## src/rtl/noc_pkg.sv

```systemverilog
// Shared router encodings: port numbering and index types used across the pipeline.
// Pure declarations, no logic.
package noc_pkg;

   typedef logic [2:0] port_sel_t;

   localparam port_sel_t PORT_LOCAL = 3'd0;
   localparam port_sel_t PORT_N     = 3'd1;
   localparam port_sel_t PORT_E     = 3'd2;
   localparam port_sel_t PORT_S     = 3'd3;
   localparam port_sel_t PORT_W     = 3'd4;

   localparam int VC_IDX_W = 2;
   typedef logic [VC_IDX_W-1:0] vc_idx_t;

endpackage

```

## src/rtl/rr_arbiter.sv

```systemverilog
// Combinational round-robin arbiter: lowest distance from ptr (wrapping) wins.
// Zero latency; gnt is one-hot or all zero, idx is 0 when nothing is granted.
module rr_arbiter #(
   parameter int N = 5
) (
   input  logic [N-1:0]         req,
   input  logic [$clog2(N)-1:0] ptr,
   output logic [N-1:0]         gnt,
   output logic [$clog2(N)-1:0] idx
);

   localparam int IW = $clog2(N);

   // Walk from farthest to nearest so the closest requester to ptr is written last.
   always_comb begin
      int c;
      gnt = '0;
      idx = '0;
      c   = 0;
      for (int k = N - 1; k >= 0; k--) begin
         c = (int'(ptr) + k) % N;
         if (req[c]) begin
            gnt    = '0;
            gnt[c] = 1'b1;
            idx    = IW'(c);
         end
      end
   end

endmodule

```

## src/rtl/sw_alloc.sv

```systemverilog
// Switch allocator: per-output round-robin over credit-eligible inputs, registered grants/xbar selects.
// Latency 1 cycle; backpressure is credit-based per output VC (no credit -> input not eligible).
module sw_alloc
   import noc_pkg::*;
#(
   parameter int PORT_NUM  = 5,
   parameter int VC_NUM    = 4,
   parameter int BUF_DEPTH = 4
) (
   input  logic                                    clk,
   input  logic                                    rst,
   input  logic [PORT_NUM-1:0]                     sa_req,
   input  logic [PORT_NUM-1:0][2:0]                sa_out_port,
   input  logic [PORT_NUM-1:0][$clog2(VC_NUM)-1:0] sa_out_vc,
   input  logic [PORT_NUM-1:0]                     credit_in_valid,
   input  logic [PORT_NUM-1:0][$clog2(VC_NUM)-1:0] credit_in_vc,
   output logic [PORT_NUM-1:0]                     sa_grant,
   output logic [PORT_NUM-1:0]                     xbar_valid,
   output logic [PORT_NUM-1:0][2:0]                xbar_sel,
   output logic [PORT_NUM-1:0][VC_NUM-1:0]         credit_avail
);

   localparam int VW = $clog2(VC_NUM);
   localparam int CW = $clog2(BUF_DEPTH + 1);
   localparam int PW = $clog2(PORT_NUM);

   logic [PORT_NUM-1:0][PW-1:0]           ptr;
   logic [PORT_NUM-1:0][VC_NUM-1:0][CW-1:0] credit;
   logic [PORT_NUM-1:0][VC_NUM-1:0][CW-1:0] credit_d;
   logic [PORT_NUM-1:0][VC_NUM-1:0]         dec;
   logic [PORT_NUM-1:0][VC_NUM-1:0]         inc;
   logic [PORT_NUM-1:0][PORT_NUM-1:0]       arb_req;
   logic [PORT_NUM-1:0][PORT_NUM-1:0]       arb_gnt;
   logic [PORT_NUM-1:0][PW-1:0]             arb_idx;
   logic [PORT_NUM-1:0]                     win_vld;
   logic [PORT_NUM-1:0][VW-1:0]             win_vc;
   logic [PORT_NUM-1:0]                     grant_d;
   logic                                    ovf;

   // Out-of-range target ports match no output, so they are dropped here.
   always_comb begin
      arb_req = '0;
      for (int o = 0; o < PORT_NUM; o++) begin
         for (int i = 0; i < PORT_NUM; i++) begin
            if (sa_req[i] && (sa_out_port[i] == 3'(o)) && (credit[o][sa_out_vc[i]] != '0)) begin
               arb_req[o][i] = 1'b1;
            end
         end
      end
   end

   for (genvar o = 0; o < PORT_NUM; o++) begin : g_arb
      rr_arbiter #(.N(PORT_NUM)) u_arb (
         .req (arb_req[o]),
         .ptr (ptr[o]),
         .gnt (arb_gnt[o]),
         .idx (arb_idx[o])
      );
      assign win_vld[o] = |arb_gnt[o];
      assign win_vc[o]  = sa_out_vc[arb_idx[o]];
   end

   always_comb begin
      grant_d = '0;
      for (int o = 0; o < PORT_NUM; o++) begin
         grant_d = grant_d | arb_gnt[o];
      end
   end

   always_comb begin
      dec = '0;
      inc = '0;
      for (int o = 0; o < PORT_NUM; o++) begin
         for (int v = 0; v < VC_NUM; v++) begin
            dec[o][v] = win_vld[o] && (win_vc[o] == VW'(v));
            inc[o][v] = credit_in_valid[o] && (credit_in_vc[o] == VW'(v));
         end
      end
   end

   // Simultaneous grant and return cancel; a return into a full counter is held.
   always_comb begin
      credit_d = credit;
      ovf      = 1'b0;
      for (int o = 0; o < PORT_NUM; o++) begin
         for (int v = 0; v < VC_NUM; v++) begin
            if (dec[o][v] && !inc[o][v]) begin
               credit_d[o][v] = credit[o][v] - CW'(1);
            end else if (inc[o][v] && !dec[o][v]) begin
               if (credit[o][v] == CW'(BUF_DEPTH)) begin
                  ovf = 1'b1;
               end else begin
                  credit_d[o][v] = credit[o][v] + CW'(1);
               end
            end
         end
      end
   end

   always_ff @(posedge clk or posedge rst) begin
      if (rst) begin
         sa_grant   <= '0;
         xbar_valid <= '0;
         xbar_sel   <= '0;
         ptr        <= '0;
         for (int o = 0; o < PORT_NUM; o++) begin
            for (int v = 0; v < VC_NUM; v++) begin
               credit[o][v] <= CW'(BUF_DEPTH);
            end
         end
      end else begin
         sa_grant   <= grant_d;
         xbar_valid <= win_vld;
         credit     <= credit_d;
         for (int o = 0; o < PORT_NUM; o++) begin
            xbar_sel[o] <= port_sel_t'(arb_idx[o]);
            if (win_vld[o]) begin
               ptr[o] <= (arb_idx[o] == PW'(PORT_NUM - 1)) ? '0 : arb_idx[o] + PW'(1);
            end
         end
      end
   end

   always_comb begin
      credit_avail = '0;
      for (int o = 0; o < PORT_NUM; o++) begin
         for (int v = 0; v < VC_NUM; v++) begin
            credit_avail[o][v] = (credit[o][v] != '0);
         end
      end
   end

   // Downstream returned more credits than it has buffer slots.
   assert property (@(posedge clk) disable iff (rst) !ovf);

endmodule

```

## config.mk

```make
export PLATFORM = ihp-sg13g2
export DESIGN_NAME = sw_alloc
export DESIGN_NICKNAME = d
export VERILOG_FILES = /design/src/rtl/noc_pkg.sv /design/src/rtl/rr_arbiter.sv /design/src/rtl/sw_alloc.sv
export SDC_FILE = /design/constraint.sdc
export NUM_CORES = 1
export LEC_CHECK = 0
export BUFFER_PORTS_ARGS = -buffer_cell sg13g2_buf_1
export CORE_UTILIZATION = 55
export DETAILED_ROUTE_END_ITERATION = 6
export GPL_TIMING_DRIVEN = 0
export MAX_ROUTING_LAYER = Metal4
export PLACE_DENSITY = 0.72
export SYNTH_ARGS = -nofsm -noshare
export SYNTH_HDL_FRONTEND = slang
export SYNTH_SLANG_ARGS = --single-unit
```

## constraint.sdc

```tcl
create_clock -name clk -period 2.98 [get_ports clk]
set_input_delay 0 -clock clk [delete_from_list [all_inputs] [get_ports clk]]
set_output_delay 0 -clock clk [all_outputs]
set_load 0.02 [all_outputs]
```

==> results.sh <==
export IMPL_power_switching_share_pct=41.9
export IMPL_iteration_count_of_the_initial_detailed_routing_pass=7
export IMPL_grt_antenna_before_repair=0
export IMPL_drt_vias_per_instance=7.10
export IMPL_fin_crit_ns=2.92
export IMPL_worst_setup_hold_path_clk_slew_ns=0.03
export IMPL_numCtsBuffers=17
export IMPL_routabilityCongestion=0.716
export IMPL_synth_cell_type_count=43
export IMPL_setup_reg_to_reg_worst_slack_ns=0.06
export IMPL_run_status="finished, violations left"
export IMPL_final_core_utilization_pct=64.8
export IMPL_synth_largest_area_cell="dfrbpq_1"
export IMPL_synth_net_count=2035
export IMPL_setup_clock_skew_after_layout_ns=0.0111
export IMPL_numPlacedInstances=2152
export IMPL_drt_metal2_wl_mm=31.8
export IMPL_p_int_uw=8670
export IMPL_crit_path_top_delay_cell="or3_1"
export IMPL_tapCellCount=0
export IMPL_tritoncts_clock_tree="done"
export IMPL_synthesis_instances=1988
export IMPL_combPwrFrac_pct=71.1
export IMPL_place_worst_setup_slack_ns=-0.307
export IMPL_critical_path_reg2reg_endpoint="credit[1]$_DFFE_PP0P_"
export IMPL_synth_largest_type_area_fraction_pct=19.7
export IMPL_drc=0
export IMPL_worst_path_max_fanout=8
export IMPL_critical_path_endpoint_type="flip-flop"
export IMPL_worstHoldPathType="primary input to flip-flop"
export IMPL_timing_max_cap_violations=0
export IMPL_critical_path_class="flip-flop to flip-flop"
export IMPL_fin_crit_sh_pct=98.1
export IMPL_max_freq_ghz=0.342
export IMPL_number_of_vias_after_detailed_routing=16500
export IMPL_dp_final_hpwl_mm=53.9
export IMPL_ioPinCount=92
export IMPL_start_util_pct=56.5
export IMPL_tritoncts_num_sinks=100
export IMPL_die_x_microns=248
export IMPL_number_of_input_and_output_port_buffers_inserted=73
export IMPL_worst_r2r_startpoint="credit[11]$_DFFE_PP1P_"
export IMPL_seq_power_share_pct=20.1
export IMPL_synth_seq_cells=100
export IMPL_cell_chosen_for_the_clock_root="buf_8"
export IMPL_yosys_warnings=1
export IMPL_pwr_share_clk_pct=8.8
export IMPL_syn_mean_instance_area_sq_um=12.5
export IMPL_drv_fanout=1
export IMPL_pin_count_of_the_biggest_net_entering_global_routing=17
export IMPL_antenna_cells=0
export IMPL_synth_yosys_seq_area_share_pct=19.7
export IMPL_worst_setup_path_endpoint="credit[1]$_DFFE_PP0P_"
export IMPL_grt_pass1_vias=14700
export IMPL_max_slew_margin_pct=85.7
export IMPL_synth_main_ff_cell="dfrbpq_1"
export IMPL_routed_wirelength_mm=70.5
export IMPL_detailed_place_area_sq_mm=0.0261
export IMPL_syn2layout_area_growth_pct=14.8
export IMPL_mostFrequentLayoutCell="buf_1"
export IMPL_global_route_usage_total_pct=19.8
export IMPL_routed_wl_metal4_mm=8.77
export IMPL_net_switching_power_uw=6250
export IMPL_critPathLaunchType="flip-flop"
export IMPL_post_drt_wl_per_cell_microns=30.4
export IMPL_p_leak_uw=1.14
export IMPL_stdcell_area_sq_mm=0.0286
export IMPL_synth_cell_area_sq_mm=0.0249
export IMPL_placement_row_count=55
export IMPL_cts_path_max_buffers=2
export IMPL_grt_setup_unrepaired="yes"
export IMPL_fillCellCount=2395
export IMPL_clock_latency_reported_for_the_late_side_of_the_worst_skew_pair_ns=0.31
export IMPL_critical_path_top_cell_by_count="buf_2"
export IMPL_timing_critical_path_cells="buf_2, buf_2, and2_1, nand4_1, and2_1, buf_2, and2_1, buf_4, a221oi_1, a221oi_1, or3_1, o21ai_1, buf_4, mux2_1, mux2_1, o21ai_1, buf_2, nand2b_2, buf_8, mux2_1, xor2_1"
export IMPL_h_tree_depth=4
export IMPL_layout_setup_ws_ns=0.0566
export IMPL_coreArea_sq_mm=0.0441
export IMPL_global_route_overflow_total=0
export IMPL_drt_first_iter_violations=1736
export IMPL_slew_viol_final=0
export IMPL_number_of_hold_violations_in_the_final_report=0
export IMPL_grt_first_pass_wirelength_mm=103
export IMPL_ir_drop_v=0.0177
export IMPL_design_die_area_sq_mm=0.0614
export IMPL_r2r_worst_path_cells=21
export IMPL_final_net_count=2359
export IMPL_failing_checks="max-fanout violations"
export IMPL_die_boundary_height_microns=248
export IMPL_antenna_violating_nets_post_route=0
export IMPL_timing_setup_tns_ns=0
export IMPL_drive_above_1_share_pct=19.4
export IMPL_critical_path_startpoint="credit[11]$_DFFE_PP1P_"
export IMPL_tightestPinTransition_ns=0.358
export IMPL_arrival_ns=3.11
export IMPL_finalSetupViolCount=0
export IMPL_metal3WireLength_mm=30.0
export IMPL_critPathMaxStageDelay_ns=0.18
export IMPL_netlist_top_cells_area="dfrbpq_1 (20%), nand3_1 (5.9%), buf_4 (5.2%)"
export IMPL_powerDensity_mw_per_mm2=522
export IMPL_cp_data_required_time_ns=3.17
export IMPL_most_common_layout_cells="buf_1 (337), nand3_1 (161), nor2_1 (150), nand2_1 (142), buf_2 (131)"
export IMPL_number_of_cells_in_the_finished_layout_apart_from_fillers=2322
layout make-up:
cell class	instances	area (sq um)	area share [%]
clock buffers	17	749	2.62
inverters	54	327	1.14
clock inverters	12	65.3	0.228
plain buffers	306	3740	13.1
flip-flops and latches	100	4910	17.2
multi-input cells	1516	16100	56.5
repair buffers	317	2660	9.29
repair_timing:
action                                  CTS  global route
resized for setup                        28           109
endpoints found under the setup margin   40            60
pin swaps                                12            93
setup buffers                            19           132
hold endpoints to repair                  1             0
hold buffers                              2             0
cloned                                    0             0
worst min-delay path by stage:
| stage | startpoint | end | slack (ns) | cells after the start |
|---|---|---|---|---|
| floorplan | sa_grant[0]$_DFF_PP0_ | sa_grant[0] | 0.19 | 0 |
| global placement | xbar_sel[1]$_DFF_PP0_ | xbar_sel[1] | 0.26 | 1 |
| detailed placement | xbar_valid[0]$_DFF_PP0_ | xbar_valid[0] | 0.26 | 1 |
| CTS | credit_in_vc[2] | credit[16]$_DFFE_PP0P_ | 0.004 | 5 |
| global route | credit_in_vc[2] | credit[16]$_DFFE_PP0P_ | 0.03 | 5 |
| finish | credit_in_vc[2] | credit[16]$_DFFE_PP0P_ | 0.05 | 5 |
synthesized netlist by cell type (14+ instances only):
cell / number
a221oi_1: 63
buf_8: 36
nor3_1: 67
dfrbpq_1: 100
and2_1: 64
buf_4: 89
mux2_1: 59
xnor2_1: 46
xor2_1: 14
nor2b_1: 39
or2_1: 28
a22oi_1: 71
and3_1: 47
a21o_1: 39
or3_1: 17
a21oi_1: 94
nor3_2: 14
buf_1: 82
nand3_1: 161
buf_2: 111
nor2_1: 162
nand2b_1: 43
nand2_1: 154
o21ai_1: 120
nand4_1: 52
and4_1: 15
nor4_1: 29
inv_1: 45
nor2_2: 25
nand3b_1: 24
flip-flops by register name (all words and copies together) (netlist names):
name	count
xbar_valid	5
ptr	15
credit	60
xbar_sel	15
sa_grant	5
power groups by stage:
stage | clock (uW) | sequential [uW] | combinational [uW]
2_1_floorplan | 0 | 3060 | 7000
3_3_place_gp | 0 | 3000 | 8860
3_5_place_dp | 0 | 3000 | 9190
4_1_cts | 1320 | 2990 | 9410
5_1_grt | 1370 | 3040 | 11300
6_report | 1310 | 3000 | 10600
worst max-delay path, delay by kind of cell, from the launching register on:
family,cells,cell delay (ns)
AOI/OAI and AO/OA,4,0.63
muxes,3,0.42
buffers and inverters,7,0.77
and+or+nand+nor,6,0.71
xor gates and xnor gates,1,0.09
DFF,1,0.17
cells by family after synthesis:
kind of cell | count (synthesis) | share of synthesized area [%]
buf+inv | 372 | 16.3
compound gates | 393 | 16.9
flops | 100 | 19.7
xor+xnor | 60 | 3.50
mux | 70 | 5.83
simple gates | 993 | 37.8
metal layers:
| metal | GRT usage, % | vias to the layer above | share of wire (%) |
|---|---|---|---|
| Metal4 | 1.60 | 0 | 12 |
| Metal1 | - | 7658 | - |
| Metal5 | - | - | 0 |
| Metal2 | 35.2 | 7522 | 45 |
| Metal3 | 21.9 | 1299 | 43 |
per-stage QoR:
step	total power (uW)	hold WS [ns]
6_report	14900	0.0463
2_1_floorplan	10100	0.192
3_3_place_gp	11900	0.259
3_5_place_dp	12200	0.258
5_1_grt	15700	0.0264
4_1_cts	13700	0.00400
No activity file was read; power rests on OpenSTA's default activity.
